The PDK used here is ASAP7 with modified .lib files: the timing, capacitance and power values were changed, while the .lef, .gds and wire RC files are unchanged. All results below are for the modified .lib, and differ from what the original PDK gives.

<file path="src/rtl/ofdm_rx_pkg.sv">
// ofdm_rx_pkg: shared OFDM RX frame parameters, sample type and scheduler states
package ofdm_rx_pkg;
  localparam int NFFT = 2048;
  localparam int NCP = 512;
  localparam int NSYM = 6;
  typedef struct packed {
    logic signed [15:0] im;
    logic signed [15:0] re;
  } sample_t;
  typedef enum logic [2:0] {IDLE, CP, SYM, FLUSH, DRAIN} state_t;
endpackage

</file>
<file path="src/rtl/wb_stream_reg.sv">
// wb_stream_reg: single-entry stream output register, ready whenever empty or draining
module wb_stream_reg #(
  parameter int W = 32
) (
  input  logic         clk,
  input  logic         rst,
  input  logic         ld_i,
  input  logic [W-1:0] d_i,
  input  logic         ack_i,
  output logic         stb_o,
  output logic [W-1:0] q_o,
  output logic         rdy_o
);
  logic         stb_q, stb_d;
  logic [W-1:0] q_q, q_d;
  assign rdy_o = !stb_q || ack_i;
  assign stb_o = stb_q;
  assign q_o   = q_q;
  // load wins; otherwise an accept empties the register and the payload holds
  always_comb begin
    stb_d = ld_i ? 1'b1 : (ack_i ? 1'b0 : stb_q);
    q_d   = ld_i ? d_i : q_q;
  end
  // register state
  always_ff @(posedge clk) begin
    if (rst) begin
      stb_q <= 1'b0;
      q_q   <= '0;
    end else begin
      stb_q <= stb_d;
      q_q   <= q_d;
    end
  end
endmodule

</file>
<file path="src/rtl/ofdm_symbol_sched.sv">
// ofdm_symbol_sched: strips cyclic prefixes and frames NSYM useful symbols for the FFT
module ofdm_symbol_sched
  import ofdm_rx_pkg::*;
#(
  parameter int NFFT_P = NFFT,
  parameter int NCP_P  = NCP,
  parameter int NSYM_P = NSYM,
  parameter int CNT_W  = 12,
  parameter int SYM_W  = 4
) (
  input  logic             clk,
  input  logic             rst,
  input  logic             cyc_i,
  input  logic             stb_i,
  input  logic [31:0]      dat_i,
  output logic             ack_o,
  output logic             cyc_o,
  output logic             stb_o,
  output logic             we_o,
  output logic [31:0]      dat_o,
  input  logic             ack_i,
  output logic             sym_first,
  output logic [SYM_W-1:0] sym_idx,
  output logic             frame_done,
  output logic             frame_err
);
  state_t             state_q, state_d;
  logic [CNT_W-1:0]   scnt_q, scnt_d;
  logic [SYM_W-1:0]   sym_q, sym_d, sym_nx;
  logic               cyc_q, cyc_d, err_q, err_d, prev_q;
  logic               rdy, ld, ack;
  sample_t            smp;
  logic [SYM_W+32:0]  pay;
  assign smp    = dat_i;
  assign sym_nx = sym_q + SYM_W'(1);
  assign ack_o  = ack;
  assign cyc_o  = cyc_q;
  assign we_o   = cyc_q;
  assign frame_err  = err_q;
  assign frame_done = (state_q == FLUSH) && rdy && (sym_q == SYM_W'(NSYM_P));
  assign {sym_first, sym_idx, dat_o} = pay;
  wb_stream_reg #(.W(SYM_W + 33)) u_oreg (
    .clk  (clk),
    .rst  (rst),
    .ld_i (ld),
    .d_i  ({scnt_q == '0, sym_q, smp}),
    .ack_i(ack_i),
    .stb_o(stb_o),
    .q_o  (pay),
    .rdy_o(rdy)
  );
  // frame sequencing: prefix discard, symbol forwarding, flush and drain
  always_comb begin
    state_d = state_q;
    scnt_d  = scnt_q;
    sym_d   = sym_q;
    cyc_d   = cyc_q;
    err_d   = 1'b0;
    ack     = 1'b0;
    ld      = 1'b0;
    case (state_q)
      IDLE: if (cyc_i && !prev_q) begin
        state_d = CP;
        cyc_d   = 1'b1;
        scnt_d  = '0;
        sym_d   = '0;
      end
      CP: begin
        ack = 1'b1;
        if (!cyc_i) begin
          err_d   = 1'b1;
          state_d = FLUSH;
        end else if (stb_i) begin
          scnt_d  = (scnt_q == CNT_W'(NCP_P - 1)) ? '0 : scnt_q + CNT_W'(1);
          state_d = (scnt_q == CNT_W'(NCP_P - 1)) ? SYM : CP;
        end
      end
      SYM: begin
        ack = rdy;
        if (!cyc_i) begin
          err_d   = 1'b1;
          state_d = FLUSH;
        end else if (stb_i && rdy) begin
          ld = 1'b1;
          if (scnt_q == CNT_W'(NFFT_P - 1)) begin
            scnt_d  = '0;
            sym_d   = sym_nx;
            state_d = (sym_nx < SYM_W'(NSYM_P)) ? CP : FLUSH;
          end else begin
            scnt_d = scnt_q + CNT_W'(1);
          end
        end
      end
      FLUSH: if (rdy) begin
        cyc_d   = 1'b0;
        state_d = cyc_i ? DRAIN : IDLE;
      end
      DRAIN: begin
        ack     = 1'b1;
        state_d = cyc_i ? DRAIN : IDLE;
      end
      default: state_d = IDLE;
    endcase
  end
  // state registers; prev_q resets high so a frame only opens after cyc_i is seen low
  always_ff @(posedge clk) begin
    if (rst) begin
      state_q <= IDLE;
      scnt_q  <= '0;
      sym_q   <= '0;
      cyc_q   <= 1'b0;
      err_q   <= 1'b0;
      prev_q  <= 1'b1;
    end else begin
      state_q <= state_d;
      scnt_q  <= scnt_d;
      sym_q   <= sym_d;
      cyc_q   <= cyc_d;
      err_q   <= err_d;
      prev_q  <= cyc_i;
    end
  end
endmodule

</file>
<file path="config.mk">
export PLATFORM = asap7
export DESIGN_NAME = ofdm_symbol_sched
export DESIGN_NICKNAME = d
export VERILOG_FILES = /design/src/rtl/ofdm_rx_pkg.sv /design/src/rtl/wb_stream_reg.sv /design/src/rtl/ofdm_symbol_sched.sv
export SDC_FILE = /design/constraint.sdc
export NUM_CORES = 1
export LEC_CHECK = 0
export ABC_CLOCK_PERIOD_IN_PS = 500
export BUFFER_PORTS_ARGS = -buffer_cell BUFx2_ASAP7_75t_R
export CAP_MARGIN = 5
export CORE_AREA = 1.5 1.5 8.9 12.7
export CORNER = TC
export CTS_CLUSTER_SIZE = 25
export DETAILED_ROUTE_END_ITERATION = 16
export DIE_AREA = 0 0 10.4 14.2
export PLACE_DENSITY = 0.88
export SLEW_MARGIN = 20
export SYNTH_ARGS = -nofsm -noshare
export SYNTH_HDL_FRONTEND = slang
export SYNTH_SLANG_ARGS = --single-unit
export TC_NLDM_LIB_FILES = /design/modified/asap7sc7p5t_AO_RVT_TT_nldm_211120.lib /design/modified/asap7sc7p5t_INVBUF_RVT_TT_nldm_220122.lib /design/modified/asap7sc7p5t_OA_RVT_TT_nldm_211120.lib /design/modified/asap7sc7p5t_SIMPLE_RVT_TT_nldm_211120.lib /design/modified/asap7sc7p5t_SEQ_RVT_TT_nldm_220123.lib
</file>
<file path="constraint.sdc">
# times in ps, capacitances in fF
create_clock -name clk -period 500 [get_ports clk]
set_input_delay 75 -clock clk [delete_from_list [all_inputs] [get_ports clk]]
set_output_delay 75 -clock clk [all_outputs]
set_load 5 [all_outputs]
</file>
<file path="asap7_excerpts/config.mk">
# From asap7/config.mk (excerpt)
# The design's config.mk overrides what is set with ?=.
export DONT_USE_CELLS          = *x1p*_ASAP7* *xp*_ASAP7*
export DONT_USE_CELLS          += SDF* ICG*
export MIN_ROUTING_LAYER       ?= M2
export MIN_CLK_ROUTING_LAYER   ?= M4
export MAX_ROUTING_LAYER       ?= M7
</file>
<file path="asap7_excerpts/tech.lef">
# From asap7/lef/asap7_tech_1x_201209.lef (excerpt)
LAYER M1
  TYPE ROUTING ;
  DIRECTION VERTICAL ;
  PITCH 0.036 ;
  WIDTH 0.018 ;
END M1
LAYER M2
  TYPE ROUTING ;
  DIRECTION HORIZONTAL ;
  WIDTH 0.018 ;
  PITCH 0.045 0.036 ;
END M2
LAYER M3
  TYPE ROUTING ;
  DIRECTION VERTICAL ;
  PITCH 0.036 ;
  WIDTH 0.018 ;
END M3
LAYER M4
  TYPE ROUTING ;
  DIRECTION HORIZONTAL ;
  PITCH 0.048 ;
  WIDTH 0.024 ;
END M4
LAYER M5
  TYPE ROUTING ;
  DIRECTION VERTICAL ;
  PITCH 0.048 ;
  WIDTH 0.024 ;
END M5
LAYER M6
  TYPE ROUTING ;
  DIRECTION HORIZONTAL ;
  PITCH 0.064 ;
  WIDTH 0.032 ;
END M6
LAYER M7
  TYPE ROUTING ;
  DIRECTION VERTICAL ;
  PITCH 0.064 ;
  WIDTH 0.032 ;
  TYPE ROUTING ;
  DIRECTION VERTICAL ;
END M7
# From asap7/lef/asap7sc7p5t_28_R_1x_220121a.lef (excerpt)
SITE asap7sc7p5t
  CLASS CORE ;
  SIZE 0.054 BY 0.270 ;
END asap7sc7p5t
</file>
<file path="asap7_excerpts/setRC.tcl">
# From asap7/setRC.tcl (excerpt)
# Resistance in kohm and capacitance in fF, per um of wire. Final timing uses extracted values instead.
set_layer_rc -layer M2 -resistance 4.62311E-02 -capacitance 1.84542E-01
set_layer_rc -layer M3 -resistance 3.63251E-02 -capacitance 1.53955E-01
set_layer_rc -layer M4 -resistance 2.03083E-02 -capacitance 1.89434E-01
set_layer_rc -layer M5 -resistance 1.93005E-02 -capacitance 1.71593E-01
set_layer_rc -layer M6 -resistance 1.18619E-02 -capacitance 1.76146E-01
set_layer_rc -layer M7 -resistance 1.25311E-02 -capacitance 1.47030E-01
set_wire_rc -signal -resistance 3.23151E-02 -capacitance 1.73323E-01
set_wire_rc -clock -resistance 5.13971E-02 -capacitance 1.44549E-01
</file>
<file path="asap7_excerpts/modified/cells.lib">
/* modified .lib: these are not the original PDK's values */
/* An excerpt, not the whole library; the values are the modified ones that the flow read. It holds,
   for a selection of cell families, the type with the most total area after synthesis of run 1.
   Some cells of the worst setup path after synthesis of run 1 are included. Some of that path's
   arcs have their delay table, with only the index points near the path's slews and loads. Further
   tables are examples, with their first few index points only. All files have the units and
   conditions of the first. Everything else is left out. */
/* /design/modified/asap7sc7p5t_AO_RVT_TT_nldm_211120.lib (modified) */
library (asap7sc7p5t_AO_RVT_TT_nldm_211120) {
  delay_model : table_lookup;
  capacitive_load_unit (1,ff);
  leakage_power_unit : "1pW";
  time_unit : "1ps";
  voltage_unit : "1V";
  nom_voltage : 0.7;
  lu_table_template (delay_template_7x7_x1) {
    variable_1 : input_net_transition;
    variable_2 : total_output_net_capacitance;
  }
  cell (AOI211x1_ASAP7_75t_R) {
    area : 0.17496;
    leakage_power () {
      value : 116.83;
    }
    pin (Y) {
      direction : output;
      function : "(!A1 * !B * !C) + (!A2 * !B * !C)";
      timing () {
        related_pin : "A1";
        timing_sense : negative_unate;
        timing_type : combinational;
        cell_rise (delay_template_7x7_x1) {
          index_1 ("5, 10, 20");
          index_2 ("0.72, 1.44");
          values ( \
            "17.5363, 23.0754", \
            "19.2563, 24.8103", \
            "22.1171, 27.7385" \
          );
        }
      }
    }
    pin (A1) {
      direction : input;
      capacitance : 1.07597;
    }
    pin (A2) {
      direction : input;
      capacitance : 1.18563;
    }
    pin (B) {
      direction : input;
      capacitance : 1.15368;
    }
    pin (C) {
      direction : input;
      capacitance : 1.26309;
    }
  }
}
/* /design/modified/asap7sc7p5t_INVBUF_RVT_TT_nldm_220122.lib (modified) */
library (asap7sc7p5t_INVBUF_RVT_TT_nldm_211120) {
  lu_table_template (delay_template_7x7_x1) {
    variable_1 : input_net_transition;
    variable_2 : total_output_net_capacitance;
  }
  cell (BUFx2_ASAP7_75t_R) {
    area : 0.0729;
    leakage_power () {
      value : 315.144;
    }
    pin (Y) {
      direction : output;
      function : "A";
    }
    pin (A) {
      direction : input;
      capacitance : 0.705248;
    }
  }
  cell (BUFx6f_ASAP7_75t_R) {
    area : 0.1458;
    pin (Y) {
      direction : output;
      function : "A";
      timing () {
        related_pin : "A";
        timing_sense : positive_unate;
        timing_type : combinational;
        cell_fall (delay_template_7x7_x1) {
          index_1 ("20, 40");
          index_2 ("5.76, 11.52");
          values ( \
            "38.0358, 44.1397", \
            "47.9557, 54.2716" \
          );
        }
      }
    }
    pin (A) {
      direction : input;
      capacitance : 1.58779;
    }
  }
  cell (INVx1_ASAP7_75t_R) {
    area : 0.04374;
    leakage_power () {
      value : 78.7846;
    }
    pin (Y) {
      direction : output;
      function : "!A";
      timing () {
        related_pin : "A";
        timing_sense : negative_unate;
        timing_type : combinational;
        cell_rise (delay_template_7x7_x1) {
          index_1 ("5, 10");
          index_2 ("0.72, 1.44, 2.88");
          values ( \
            "6.97622, 9.93966, 15.7313", \
            "8.78635, 11.7321, 17.486" \
          );
        }
      }
    }
    pin (A) {
      direction : input;
      capacitance : 0.886497;
    }
  }
}
/* /design/modified/asap7sc7p5t_OA_RVT_TT_nldm_211120.lib (modified) */
library (asap7sc7p5t_OA_RVT_TT_nldm_211120) {
  lu_table_template (delay_template_7x7_x1) {
    variable_1 : input_net_transition;
    variable_2 : total_output_net_capacitance;
  }
  power_lut_template (power_template_7x7_x1) {
    variable_1 : input_transition_time;
    variable_2 : total_output_net_capacitance;
  }
  cell (OA211x2_ASAP7_75t_R) {
    area : 0.11664;
    leakage_power () {
      value : 399.284;
    }
    pin (Y) {
      direction : output;
      function : "(A1 * B * C) + (A2 * B * C)";
      timing () {
        related_pin : "A1";
        timing_sense : positive_unate;
        timing_type : combinational;
        cell_rise (delay_template_7x7_x1) {
          index_1 ("5, 10, 20");
          index_2 ("1.44, 2.88");
          values ( \
            "30.9985, 35.9318", \
            "32.6588, 37.5983", \
            "36.3058, 41.2274" \
          );
        }
      }
      internal_power () {
        related_pin : "C";
        when : "(!A1 * A2 * B)";
        rise_power (power_template_7x7_x1) {
          index_1 ("5, 10, 20");
          index_2 ("1.44, 2.88");
          values ( \
            "0.204345, 0.211057", \
            "0.202205, 0.209068", \
            "0.20068, 0.207017" \
          );
        }
      }
    }
    pin (A1) {
      direction : input;
      capacitance : 0.502735;
    }
    pin (A2) {
      direction : input;
      capacitance : 0.532415;
    }
    pin (B) {
      direction : input;
      capacitance : 0.405626;
    }
    pin (C) {
      direction : input;
      capacitance : 0.416588;
    }
  }
}
/* /design/modified/asap7sc7p5t_SIMPLE_RVT_TT_nldm_211120.lib (modified) */
library (asap7sc7p5t_SIMPLE_RVT_TT_nldm_211120) {
  lu_table_template (delay_template_7x7_x1) {
    variable_1 : input_net_transition;
    variable_2 : total_output_net_capacitance;
  }
  power_lut_template (power_template_7x7_x1) {
    variable_1 : input_transition_time;
    variable_2 : total_output_net_capacitance;
  }
  cell (AND3x1_ASAP7_75t_R) {
    area : 0.08748;
    leakage_power () {
      value : 129.98;
    }
    pin (Y) {
      direction : output;
      function : "(A * B * C)";
    }
    pin (A) {
      direction : input;
      capacitance : 0.642833;
    }
    pin (B) {
      direction : input;
      capacitance : 0.602786;
    }
    pin (C) {
      direction : input;
      capacitance : 0.601996;
    }
  }
  cell (AND4x2_ASAP7_75t_R) {
    area : 0.11664;
    pin (Y) {
      direction : output;
      function : "(A * B * C * D)";
      timing () {
        related_pin : "C";
        timing_sense : positive_unate;
        timing_type : combinational;
        cell_rise (delay_template_7x7_x1) {
          index_1 ("10, 20, 40");
          index_2 ("1.44, 2.88");
          values ( \
            "67.4479, 76.1943", \
            "70.8332, 79.599", \
            "77.3409, 86.0897" \
          );
        }
      }
    }
    pin (A) {
      direction : input;
      capacitance : 0.647571;
    }
    pin (B) {
      direction : input;
      capacitance : 0.600759;
    }
    pin (C) {
      direction : input;
      capacitance : 0.598064;
    }
    pin (D) {
      direction : input;
      capacitance : 0.616739;
    }
  }
  cell (NAND2x1_ASAP7_75t_R) {
    area : 0.08748;
    leakage_power () {
      value : 175.172;
    }
    pin (Y) {
      direction : output;
      function : "(!A) + (!B)";
      timing () {
        related_pin : "A";
        timing_sense : negative_unate;
        timing_type : combinational;
        cell_rise (delay_template_7x7_x1) {
          index_1 ("5, 10");
          index_2 ("0.72, 1.44");
          values ( \
            "10.2733, 13.2079", \
            "11.9716, 15.0025" \
          );
        }
      }
    }
    pin (A) {
      direction : input;
      capacitance : 1.01989;
    }
    pin (B) {
      direction : input;
      capacitance : 1.02004;
    }
  }
  cell (NOR2x1_ASAP7_75t_R) {
    area : 0.08748;
    leakage_power () {
      value : 146.072;
    }
    pin (Y) {
      direction : output;
      function : "(!A * !B)";
    }
    pin (A) {
      direction : input;
      capacitance : 1.44196;
    }
    pin (B) {
      direction : input;
      capacitance : 1.46474;
    }
  }
  cell (NOR3x1_ASAP7_75t_R) {
    area : 0.16038;
    pin (Y) {
      direction : output;
      function : "(!A * !B * !C)";
      timing () {
        related_pin : "A";
        timing_sense : negative_unate;
        timing_type : combinational;
        cell_rise (delay_template_7x7_x1) {
          index_1 ("20, 40");
          index_2 ("1.44, 2.88");
          values ( \
            "17.7531, 24.0011", \
            "22.1552, 30.1237" \
          );
        }
      }
    }
    pin (A) {
      direction : input;
      capacitance : 1.89481;
    }
    pin (B) {
      direction : input;
      capacitance : 1.84062;
    }
    pin (C) {
      direction : input;
      capacitance : 1.77869;
    }
  }
  cell (OR3x1_ASAP7_75t_R) {
    area : 0.08748;
    leakage_power () {
      value : 135.338;
    }
    pin (Y) {
      direction : output;
      function : "(A) + (B) + (C)";
      internal_power () {
        related_pin : "C";
        rise_power (power_template_7x7_x1) {
          index_1 ("5, 10, 20");
          index_2 ("0.72, 1.44, 2.88");
          values ( \
            "0.0888705, 0.0925888, 0.0957968", \
            "0.0855939, 0.089243, 0.0930332", \
            "0.0821833, 0.0850367, 0.088155" \
          );
        }
      }
    }
    pin (A) {
      direction : input;
      capacitance : 0.668405;
    }
    pin (B) {
      direction : input;
      capacitance : 0.62496;
    }
    pin (C) {
      direction : input;
      capacitance : 0.625283;
    }
  }
  cell (OR4x1_ASAP7_75t_R) {
    area : 0.10206;
    pin (Y) {
      direction : output;
      function : "(A) + (B) + (C) + (D)";
      timing () {
        related_pin : "D";
        timing_sense : positive_unate;
        timing_type : combinational;
        cell_fall (delay_template_7x7_x1) {
          index_1 ("20, 40");
          index_2 ("2.88, 5.76");
          values ( \
            "74.8357, 91.2932", \
            "79.8524, 96.3048" \
          );
        }
      }
    }
    pin (A) {
      direction : input;
      capacitance : 0.673678;
    }
    pin (B) {
      direction : input;
      capacitance : 0.623596;
    }
    pin (C) {
      direction : input;
      capacitance : 0.618988;
    }
    pin (D) {
      direction : input;
      capacitance : 0.640972;
    }
  }
  cell (XNOR2x2_ASAP7_75t_R) {
    area : 0.16038;
    leakage_power () {
      value : 437.593;
    }
    pin (Y) {
      direction : output;
      function : "(A * B) + (!A * !B)";
      timing () {
        related_pin : "A";
        timing_sense : positive_unate;
        timing_type : combinational;
        when : "B";
        cell_rise (delay_template_7x7_x1) {
          index_1 ("5, 10");
          index_2 ("1.44, 2.88");
          values ( \
            "40.6663, 47.5293", \
            "42.8104, 49.6725" \
          );
        }
      }
    }
    pin (A) {
      direction : input;
      capacitance : 1.18664;
    }
    pin (B) {
      direction : input;
      capacitance : 1.14722;
    }
  }
}
/* /design/modified/asap7sc7p5t_SEQ_RVT_TT_nldm_220123.lib (modified) */
library (asap7sc7p5t_SEQ_RVT_TT_nldm_220123) {
  lu_table_template (delay_template_7x7) {
    variable_1 : input_net_transition;
    variable_2 : total_output_net_capacitance;
  }
  power_lut_template (passive_power_template_7x1) {
    variable_1 : input_transition_time;
  }
  cell (DFFHQNx1_ASAP7_75t_R) {
    area : 0.2916;
    leakage_power () {
      value : 484.745;
    }
    pin (QN) {
      direction : output;
      function : "IQN";
      timing () {
        related_pin : "CLK";
        timing_sense : non_unate;
        timing_type : rising_edge;
        cell_fall (delay_template_7x7) {
          index_1 ("5, 10, 20");
          index_2 ("1.44, 2.88");
          values ( \
            "59.7423, 69.555", \
            "61.7925, 71.6061", \
            "65.6545, 75.4661" \
          );
        }
      }
    }
    pin (CLK) {
      direction : input;
      capacitance : 0.531704;
      internal_power () {
        when : "(!D * !QN)";
        fall_power (passive_power_template_7x1) {
          index_1 ("5, 10");
          values ( \
            "0.975523, 0.969689" \
          );
        }
      }
    }
    pin (D) {
      direction : input;
      capacitance : 0.625881;
    }
    ff (IQN,IQNN) {
      clocked_on : "CLK";
      next_state : "!D";
    }
  }
}
</file>
Results with the modified .lib:
* Use of the excerpt's cells after synthesis of run 1
** Instances and area
- DFFHQNx1 :: count 60, total area 17.496 µm²
- OA211x2 :: count 40, total area 4.666 µm²
- OR3x1 :: count 47, total area 4.112 µm²
- INVx1 :: count 54, total area 2.362 µm²
- BUFx2 :: count 22, total area 1.604 µm²
- AND3x1 :: count 16, total area 1.400 µm²
- AOI211x1 :: count 5, total area 0.875 µm²
- NAND2x1 :: count 10, total area 0.875 µm²
- OR4x1 :: count 7, total area 0.714 µm²
- XNOR2x2 :: count 4, total area 0.642 µm²
- NOR2x1 :: count 6, total area 0.525 µm²
- NOR3x1 :: count 2, total area 0.321 µm²
- BUFx6f :: count 1, total area 0.146 µm²
- AND4x2 :: count 1, total area 0.117 µm²
- other types (17) :: count 62, total area 6.663 µm²
- all cells :: count 337, total area 42.515 µm²

* Cell delays on the worst setup path before layout of run 1
No wires, ideal clock.
** Start of the path
- Path kind :: flip-flop to flip-flop
- Clock arrival at the launching flip-flop :: 0.0 ps
** Arc by arc
- DFFHQNx1 :: arc CLK to QN, edges rise to fall, slew at the input 0.0 ps, fanout 1, load capacitance 1.59 fF, arc delay 58.7 ps, output arrival 58.7 ps
- BUFx6f :: arc A to Y, edges fall to fall, slew at the input 30.6 ps, fanout 8, load capacitance 6.51 fF, arc delay 44.1 ps, output arrival 102.8 ps
- OR4x1 :: arc D to Y, edges fall to fall, slew at the input 20.6 ps, fanout 4, load capacitance 3.46 fF, arc delay 78.3 ps, output arrival 181.1 ps
- OR5x1 :: arc D to Y, edges fall to fall, slew at the input 49.2 ps, fanout 4, load capacitance 2.75 fF, arc delay 95.2 ps, output arrival 276.3 ps
- AND3x2 :: arc C to Y, edges fall to fall, slew at the input 46.4 ps, fanout 3, load capacitance 3.71 fF, arc delay 65.8 ps, output arrival 342.1 ps
- NOR3x1 :: arc A to Y, edges fall to rise, slew at the input 31.8 ps, fanout 3, load capacitance 2.73 fF, arc delay 26.8 ps, output arrival 368.9 ps
- AND4x2 :: arc C to Y, edges rise to rise, slew at the input 38.0 ps, fanout 1, load capacitance 0.63 fF, arc delay 71.7 ps, output arrival 440.7 ps
** End of the path
- Arrival :: 440.7 ps
- Required time :: 476.7 ps
- Slack :: 36.0 ps

Results with the modified .lib:
==> impl_metrics.tcl, run 1 <==
set metrics [dict create \
    clock_path_buffers 2 \
    p_leak_uw 0.1018 \
    use_m3 0.1599 \
    ant_nets 0 \
    powerDensity_mw_per_mm2 12930 \
    grt_first_pass_wirelength_mm 1.501 \
    grt.total_usage 0.07770 \
    max_freq_mhz 2052 \
    synth.top_cells.by_area "DFFHQNx1 (41%), OA211x2 (11%), OR3x1 (9.7%)" \
    critical_path_class "flip-flop to primary output" \
    vdd_drop_max_v 0.002951 \
    fin_util 0.6426 \
    grtUsagem2 0.1632 \
    timing_hold_violations_final 0 \
    vias_per_cell 6.755 \
    grt_max_degree 37 \
    slew_headroom 0.5199 \
    grt-ovfl-total 0 \
    drv_slew 0 \
    yosysSeqAreaShare 0.4115 \
    whs_endpoint "state_q[0]$_SDFFE_PP0P_" \
    post-route-period-util 0.9746 \
    syn_nets 374 \
    wl_per_cell_um 1.852 \
    worst_pin_slew_ps 153.6 \
    first_pass_iters 4 \
    clk_latency_ps 112 \
    postSynthCellCount 337 \
    finalCriticalPeriod_ps 487.3 \
    synth_cell_types 31 \
    num_rows 41 \
    crit_chain "BUFx3 > XOR2x2 > AO22x1 > BUFx2" \
    start_util 0.5230 \
    status "completed" \
    grt_pass1_vias 3202 \
    clk_pin_slew_ps 33 \
    dp_hpwl_um 696.4 \
    finalSetupViolCount 0 \
    diodes 0 \
    nets 457 \
    r2r-end "state_q[2]$_SDFFE_PP0P_" \
    cts_tree "done" \
    cp-start-kind "flip-flop" \
    route.detailed.drc 0 \
    coreArea_sq_um 81.30 \
    busiest_layer "M2" \
    fin_cells 506 \
    skew_ps 8.540 \
    place.gp.congestion 0.5185 \
    synth_top_area_share 0.4115 \
    cp_num_buf_inv 2 \
    root_buffer "BUFx4" \
    end_kind "primary output" \
    min_path_type "primary input to flip-flop" \
    drt-total-wl_um 937 \
    max_stage_delay_ps 88 \
    dp_cells 485 \
    vias 3418 \
    drive_gt1_frac 0.4481 \
    h-tree-depth 3 \
    die_w_um 10.40 \
    cp_top_family "buffers and inverters" \
    cts_hold_buffers 0 \
    hold_depth 2 \
    cp.arrival_ps 412 \
    yosysTopAreaCell "DFFHQNx1" \
    critPathLaunch "state_q[0]$_SDFFE_PP0P_" \
    maxCapViolations 0 \
    hold_start "rst" \
    clock_sinks 60 \
    numCtsBuffers 9 \
    die-area_sq_um 147.7 \
    synthesis.area_sq_um 42.52 \
    r2r_cells 5 \
    areaGrowthSynthToFinish_pct 22.87 \
    critPathSlowestCell "DFFHQNx2" \
    setup_tns_ps 0 \
    io_buffers 79 \
    critPathMaxFanout 7 \
    r2r-start "scnt_q[6]$_SDFFE_PP0P_" \
    grtUsagem4 0.02104 \
    yosys_warnings 1 \
    die_h_um 14.20 \
    syn_area_per_cell_sq_um 0.1262 \
    ios 80 \
    ys_seq_elements 60 \
    rrSetupSlack_ps 26 \
    required_ps 425 \
    drtIter0Drc 74 \
]
-- placed cells by master (no fill, tap or decap), types with 2 or more instances in the layout --
| master | instances |
|---|---|
| NAND2x1 | 10 |
| OA21x2 | 10 |
| BUFx3 | 20 |
| BUFx2 | 81 |
| NOR2x1 | 6 |
| OAI21x1 | 6 |
| XNOR2x2 | 4 |
| AND2x2 | 4 |
| OR3x1 | 47 |
| AO21x1 | 9 |
| AND4x1 | 8 |
| AND3x2 | 2 |
| AND2x4 | 2 |
| OA31x2 | 2 |
| BUFx4 | 9 |
| DFFHQNx2 | 3 |
| AO22x1 | 2 |
| OR2x2 | 5 |
| INVx1 | 53 |
| OR4x1 | 7 |
| AOI211x1 | 5 |
| OR5x1 | 2 |
| INVx3 | 2 |
| NOR3x1 | 2 |
| AOI21x1 | 3 |
| DFFHQNx1 | 57 |
| OA211x2 | 40 |
| AND3x1 | 14 |
-- cell families after synthesis --
logic type | synth area share
buffers and inverters | 0.1029
DFF | 0.4115
AOI/OAI and AO/OA | 0.2236
xor gates and xnor gates | 0.01886
and+or+nand+nor | 0.2431
-- how the worst max path moves through the flow --
stage	end	cells past startpoint
floorplan	state_q[2]$_SDFFE_PP0P_	6
global placement	state_q[2]$_SDFFE_PP0P_	5
detailed placement	state_q[2]$_SDFFE_PP0P_	5
CTS	ack_o	4
global route	frame_done	4
finish	ack_o	4
-- layout make-up --
cell class              instances  area (sq um)
fillers                       430         29.06
multi-input cells             197         20.89
flip-flops and latches         60         17.54
repair buffers                 98         7.436
inverters                      54         2.391
well taps                      82         2.391
clock buffers                  14         1.516
clock inverters                 1       0.07290
-- metrics by stage --
step / cell area, sq um / hold slack (ps) / setup WS (ps) / power, uW
6_report: 52.24 / 17.69 / 12.72 / 675.5
5_1_grt: 52.24 / 12.33 / -0.6104 / 689.7
4_1_cts: 51.76 / 14.04 / -11.24 / 667.2
3_5_place_dp: 49.79 / 87.27 / 23.78 / 534.3
3_3_place_gp: 49.79 / 84.81 / 34.82 / 532.0
2_1_floorplan: 42.52 / 81.08 / 35.98 / 499.6
-- flip-flops by register name, indices dropped and copies added (netlist names) --
register	count
prev_q	1
frame_err	1
u_oreg.stb_o	1
cyc_o	1
u_oreg.q_o	37
state_q	3
scnt_q	12
sym_q	4
-- what timing repair did --
item	CTS	global route
setup buffers	1	5
endpoints found under the hold margin	0	0
endpoints found under the setup margin	2	3
gates resized for setup	8	3
pin swaps	0	2
-- where the power goes --
group	switching [uW]	total, uW	internal (uW)
sequential	11.8	300	289
combinational	127	241	114
clock	55.1	134	78.9
total	194	676	481
-- metal layers --
metal,routed length [um],vias up,part of all wire
M7,0,-,0
M6,0,0,0
M5,44,0,0.047
M4,75,45,0.080
M3,466,206,0.50
M2,351,1827,0.37
M1,-,1340,-
-- synthesized netlist by cell type, drive strengths merged --
| cell | instances |
|---|---|
| BUF | 26 |
| OA21 | 10 |
| OR2 | 5 |
| AO22 | 2 |
| OR4 | 7 |
| AO32 | 1 |
| AOI211 | 5 |
| OAI21 | 6 |
| INV | 54 |
| OR5 | 2 |
| AND2 | 6 |
| AO221 | 1 |
| NOR2 | 6 |
| AO33 | 1 |
| NOR3 | 2 |
| NAND3 | 1 |
| AND4 | 9 |
| AO21 | 9 |
| AND3 | 17 |
| OA211 | 40 |
| DFFHQN | 60 |
| OR3 | 47 |
| XNOR2 | 4 |
| NAND2 | 10 |
| XOR2 | 1 |
| OA31 | 2 |
| AOI21 | 3 |
(Power assumes the default switching activity.)
==> inputs of run 2 (changes only) <==
Settings changed: CORE_AREA 1.5 1.5 8.9 12.7 to 1.5 1.5 10.5 10.7, DIE_AREA 0 0 10.4 14.2 to 0 0 12 12.2, PLACE_DENSITY 0.88 to 0.89.
Results with the modified .lib:
==> run 2 against run 1 <==
The flow now finishes with violations (setup timing). Count of clock-buffer cells in the layout did not move. Routed wire length up 2.9%. Global-route usage up 0.065 points. Hold slack improved by 2.6 ps. Sequential power about the same. Cell area rose by 1.2%. Flip-flop and latch count stayed put. Clock power about the same. Critical path type is now flip-flop to flip-flop. Final cell count is 2.0% lower. Critical endpoint is now scnt_q[0]$_SDFFE_PP0P_. Critical path depth is 3 higher.
==> impl_metrics.tcl, run 2 (synthesized netlist as in run 1, its figures left out) <==
set metrics [dict create \
    post-route-period-util 1.018 \
    pre_cts_ws_ps 40.37 \
    cell_internal_pwr_uw 499.4 \
    setup_tns_ps -25.10 \
    end_kind "flip-flop" \
    worst_pin_slew_ps 148.6 \
    p_leak_uw 0.1060 \
    drive_gt1_frac 0.4605 \
    rsz0062_at_grt "yes" \
    finalSetupViolCount 4 \
    powerDensity_mw_per_mm2 13330 \
    required_ps 599 \
    first_pass_iters 4 \
    numCtsBuffers 9 \
    busiest_layer "M2" \
    slew_headroom 0.5356 \
    clk_pin_slew_ps 56 \
    p_clk_frac 0.194 \
    die-area_sq_um 146.4 \
    use_m3 0.1519 \
    fill_cells 403 \
    seqPwrFrac 0.423 \
    seqCellArea_sq_um 17.53 \
    drtIter0Drc 110 \
    clock_sinks 60 \
    dp_hpwl_um 678.9 \
    largest_reg_flops 37 \
    final_cell_mix "BUFx2 (87), DFFHQNx1 (58), INVx1 (53)" \
    ios 80 \
    placed_cell_area_sq_um 49.47 \
    p_comb_frac 0.383 \
    grt-ovfl-total 0 \
    grt_pass1_vias 3144 \
    cts_hold_buffers 0 \
    critPathMaxFanout 4 \
    vias 3480 \
    max_stage_delay_ps 95 \
    whs_endpoint "prev_q$_SDFF_PP1_" \
    vdd_drop_max_v 0.003766 \
    drv_slew 0 \
    grtUsagem4 0.02128 \
    die_w_um 12 \
    hold_depth 2 \
    fin_area_sq_um 52.87 \
    rrSetupSlack_ps -9 \
    timing_hold_violations_final 0 \
    diodes 0 \
    cp_common_cell "BUFx6f" \
    status "finished with violations" \
    swShare 0.2910 \
    r2r-start "state_q[0]$_SDFFE_PP0P_" \
    wl_per_cell_um 1.944 \
    holdWs_ps 20.34 \
    critical_path_class "flip-flop to flip-flop" \
    grt.total_usage 0.07836 \
    nets 462 \
    maxCapViolations 0 \
    grtUsagem2 0.1804 \
    max_freq_mhz 1966 \
    areaGrowthSynthToFinish_pct 24.35 \
    clk_latency_ps 119 \
    crit_chain "BUFx6f > BUFx6f > BUFx3 > OR4x2 > AND3x4 > XNOR2x2 > AND2x2" \
    setup_ws_ps -8.751 \
    cp-start-kind "flip-flop" \
    multiInputGateArea_sq_um 21.16 \
    coreArea_sq_um 79.87 \
    cp.arrival_ps 607 \
    place.gp.congestion 0.5165 \
    cts_tree "done" \
    critPathSlowestCell "DFFHQNx1" \
    root_buffer "BUFx2" \
    finalCriticalPeriod_ps 508.8 \
    fin_util 0.6619 \
    r2r-end "scnt_q[0]$_SDFFE_PP0P_" \
    r2r_cells 7 \
    ant_nets 0 \
    grt_first_pass_wirelength_mm 1.525 \
    clock_path_buffers 2 \
    hold_start "cyc_i" \
    start_util 0.5323 \
    io_buffers 79 \
    drt-total-wl_um 964 \
    num_rows 33 \
    h-tree-depth 3 \
    die_h_um 12.20 \
    violations "setup timing" \
    route.detailed.drc 0 \
    p_sw_uw 205.0 \
    min_path_type "primary input to flip-flop" \
    skew_ps 10.47 \
    vias_per_cell 7.016 \
    final_common_cell "BUFx2" \
    grt_max_degree 30 \
]
==> run 2: through the flow <==
stage | total power, uW | cells
floorplan | 499.6 | 337
global placement | 536.0 | 470
detailed placement | 538.2 | 470
CTS | 695.1 | 495
global route | 720.0 | 496
finish | 704.5 | 496
==> run 2: repair_timing <==
action,in CTS,in global routing
hold endpoints to repair,0,0
endpoints found under the setup margin,2,10
gates resized for setup,14,6
setup buffers,9,1
pin swaps,2,3
==> run 2: power by group through the flow <==
stage / registers, uW / clock network (uW) / logic, uW
3_5_place_dp: 311 / 0 / 227
2_1_floorplan: 307 / 0 / 192
4_1_cts: 298 / 137 / 260
3_3_place_gp: 311 / 0 / 225
5_1_grt: 299 / 143 / 278
6_report: 298 / 137 / 270
==> run 2: cell type report <==
| class | count | area share |
|---|---|---|
| multi-input cells | 197 | 0.4002 |
| flip-flops and latches | 60 | 0.3315 |
| repair buffers | 103 | 0.1558 |
| inverters | 54 | 0.04523 |
| well taps | 66 | 0.03640 |
| clock buffers | 14 | 0.02813 |
| clock inverters | 2 | 0.002758 |
==> run 2: how the worst max path moves through the flow <==
| stage | slack (ps) | endpoint | startpoint |
|---|---|---|---|
| 2_1_floorplan | 36 | state_q[2]$_SDFFE_PP0P_ | scnt_q[4]$_SDFFE_PP0P_ |
| 3_3_place_gp | 49 | state_q[2]$_SDFFE_PP0P_ | scnt_q[6]$_SDFFE_PP0P_ |
| 3_5_place_dp | 40 | state_q[2]$_SDFFE_PP0P_ | scnt_q[6]$_SDFFE_PP0P_ |
| 4_1_cts | -2 | ack_o | state_q[0]$_SDFFE_PP0P_ |
| 5_1_grt | -19 | ack_o | state_q[0]$_SDFFE_PP0P_ |
| 6_report | -9 | scnt_q[0]$_SDFFE_PP0P_ | state_q[0]$_SDFFE_PP0P_ |
==> run 2: worst max-delay path: cells and delay by family (launching register included) <==
kind | cells | cell delay (ps)
and+or+nand+nor | 3 | 212
xor gates and xnor gates | 1 | 60
buffers and inverters | 3 | 121
DFF | 1 | 95
==> run 2: metal layers <==
metal	wire length, um	vias up
M4	95	56
M7	0	-
M3	452	258
M1	-	1350
M2	373	1816
M6	0	0
M5	42	0
==> inputs of run 3 (changes only) <==
Settings changed: CORE_AREA 1.5 1.5 10.5 10.7 to 1 1 10 10.2, DIE_AREA 0 0 12 12.2 to 0 0 11 11.2.
Results with the modified .lib:
==> run 3 against run 2 <==
The run still ends with setup timing unresolved. Clock power about the same. Hold slack better by 2.9 ps. Global-route usage up 1.1 points. Flip-flop and latch count unchanged. Clock skew up 1.6 ps. Critical path type is now flip-flop to primary output. Largest power group unchanged. Highest routed layer unchanged.
==> impl_metrics.tcl, run 3 (synthesized netlist as in run 1, its figures left out) <==
set metrics [dict create \
    status "finished with violations" \
    violations "setup timing" \
    rsz0062_at_grt "yes" \
    wl_per_cell_um 1.812 \
    critical_path_class "flip-flop to primary output" \
    setup_ws_ps -0.3540 \
    finalSetupViolCount 1 \
    r2r-start "state_q[0]$_SDFFE_PP0P_" \
    io_buffers 79 \
    drive_gt1_frac 0.4444 \
    die_w_um 11 \
    end_kind "primary output" \
    r2r_cells 7 \
    rrSetupSlack_ps 16 \
    dp_hpwl_um 627.8 \
    cts_tree "done" \
    slew_headroom 0.4810 \
    critPathMaxFanout 5 \
    ant_nets 0 \
    coreArea_sq_um 79.87 \
    final_common_cell "BUFx2" \
    post-route-period-util 1.001 \
    route.detailed.drc 0 \
    numCtsBuffers 9 \
    diodes 0 \
    clk_latency_ps 116 \
    grt-ovfl-total 0 \
    grt.total_usage 0.08960 \
    p_leak_uw 0.1021 \
    finalCriticalPeriod_ps 500.4 \
    h-tree-depth 3 \
    worst_pin_slew_ps 166.1 \
    timing_hold_violations_final 0 \
    cp_num_buf_inv 3 \
    cp_top_family "buffers and inverters" \
    cp-start-kind "flip-flop" \
    root_buffer "BUFx2" \
    r2r-end "scnt_q[5]$_SDFFE_PP0P_" \
    pre_cts_ws_ps 40.00 \
    first_pass_iters 3 \
    skew_ps 12.09 \
    powerDensity_mw_per_mm2 13130 \
    drtIter0Drc 89 \
    min_path_type "primary input to flip-flop" \
    nets 456 \
    start_util 0.5323 \
    crit_chain "BUFx6f > INVx3 > AND3x4 > AND3x1 > BUFx3" \
    required_ps 425 \
    die-area_sq_um 123.2 \
    drt-total-wl_um 886 \
    hold_depth 2 \
    whs_endpoint "state_q[2]$_SDFFE_PP0P_" \
    place.gp.congestion 0.5303 \
    holdWs_ps 23.28 \
    clock_path_buffers 2 \
    maxCapViolations 0 \
    final_cell_mix "BUFx2 (87), DFFHQNx1 (57), INVx1 (53)" \
    vias 3351 \
    clock_sinks 60 \
    die_h_um 11.20 \
    hold_start "cyc_i" \
    largest_reg_flops 37 \
    vdd_drop_max_v 0.003684 \
    drv_slew 0 \
    max_stage_delay_ps 99 \
    ios 80 \
    areaGrowthSynthToFinish_pct 21.88 \
    vias_per_cell 6.853 \
    critPathSlowestCell "DFFHQNx2" \
    grt_pass1_vias 3177 \
    grt_first_pass_wirelength_mm 1.449 \
    fin_util 0.6488 \
    clk_pin_slew_ps 55 \
    num_rows 33 \
    cp.arrival_ps 425 \
    grt_max_degree 38 \
    max_freq_mhz 1999 \
]
[run 3: how the worst max path moves through the flow]
| stage | startpoint | end | slack, ps | cells past startpoint |
|---|---|---|---|---|
| 2_1_floorplan | scnt_q[4]$_SDFFE_PP0P_ | state_q[2]$_SDFFE_PP0P_ | 36 | 6 |
| 3_3_place_gp | scnt_q[1]$_SDFFE_PP0P_ | state_q[2]$_SDFFE_PP0P_ | 48 | 5 |
| 3_5_place_dp | scnt_q[1]$_SDFFE_PP0P_ | state_q[2]$_SDFFE_PP0P_ | 40 | 5 |
| 4_1_cts | state_q[0]$_SDFFE_PP0P_ | frame_done | -2 | 5 |
| 5_1_grt | state_q[0]$_SDFFE_PP0P_ | frame_done | -17 | 5 |
| 6_report | state_q[0]$_SDFFE_PP0P_ | frame_done | -0.4 | 5 |
[run 3: routing by layer]
metal / wire, um / global-route usage / up-vias
M7: 0 / 0 / -
M1: - / - / 1338
M6: 0 / 0 / 0
M3: 412 / 0.1712 / 215
M2: 332 / 0.2052 / 1755
M4: 103 / 0.03149 / 43
M5: 37 / 0.03022 / 0
[run 3: layout make-up]
class                      instances  area, sq um
fill                             407        28.05
clock inverter                     2       0.1458
multi-input combinational        197        20.88
inverter                          54        2.391
clock buffer                      13        1.443
timing repair buffer              97        7.494
sequential                        60        17.54
tap                               66        1.925
[run 3: where the power goes]
part           leakage, uW  internal, uW  total [uW]  switching, uW
Sequential          0.0282           288         299           10.9
Combinational       0.0695           118         247            129
Clock              0.00433          76.3         134           58.0
[run 3: metrics by stage]
step | total power [uW] | setup TNS [ps] | area [sq um] | instances
floorplan | 499.6 | 0 | 42.52 | 337
global placement | 532.9 | 0 | 49.21 | 467
detailed placement | 535.0 | 0 | 49.21 | 467
CTS | 678.7 | -1.865 | 51.70 | 488
global route | 695.5 | -17.48 | 51.82 | 489
finish | 680.5 | -0.3540 | 51.82 | 489
[run 3: repair_timing]
action	in CTS	in global routing
pin swaps	2	0
setup buffers	6	0
hold endpoints to repair	0	3
setup endpoints to repair	2	2
gates resized for setup	11	2
hold buffers	0	1
[run 3: worst register-to-register path, delay by kind of cell, from the launching register on]
family          cells  stage delay, ps
simple gates        4             218
compound gates      1              29
flops               1              99
buf+inv             2             116
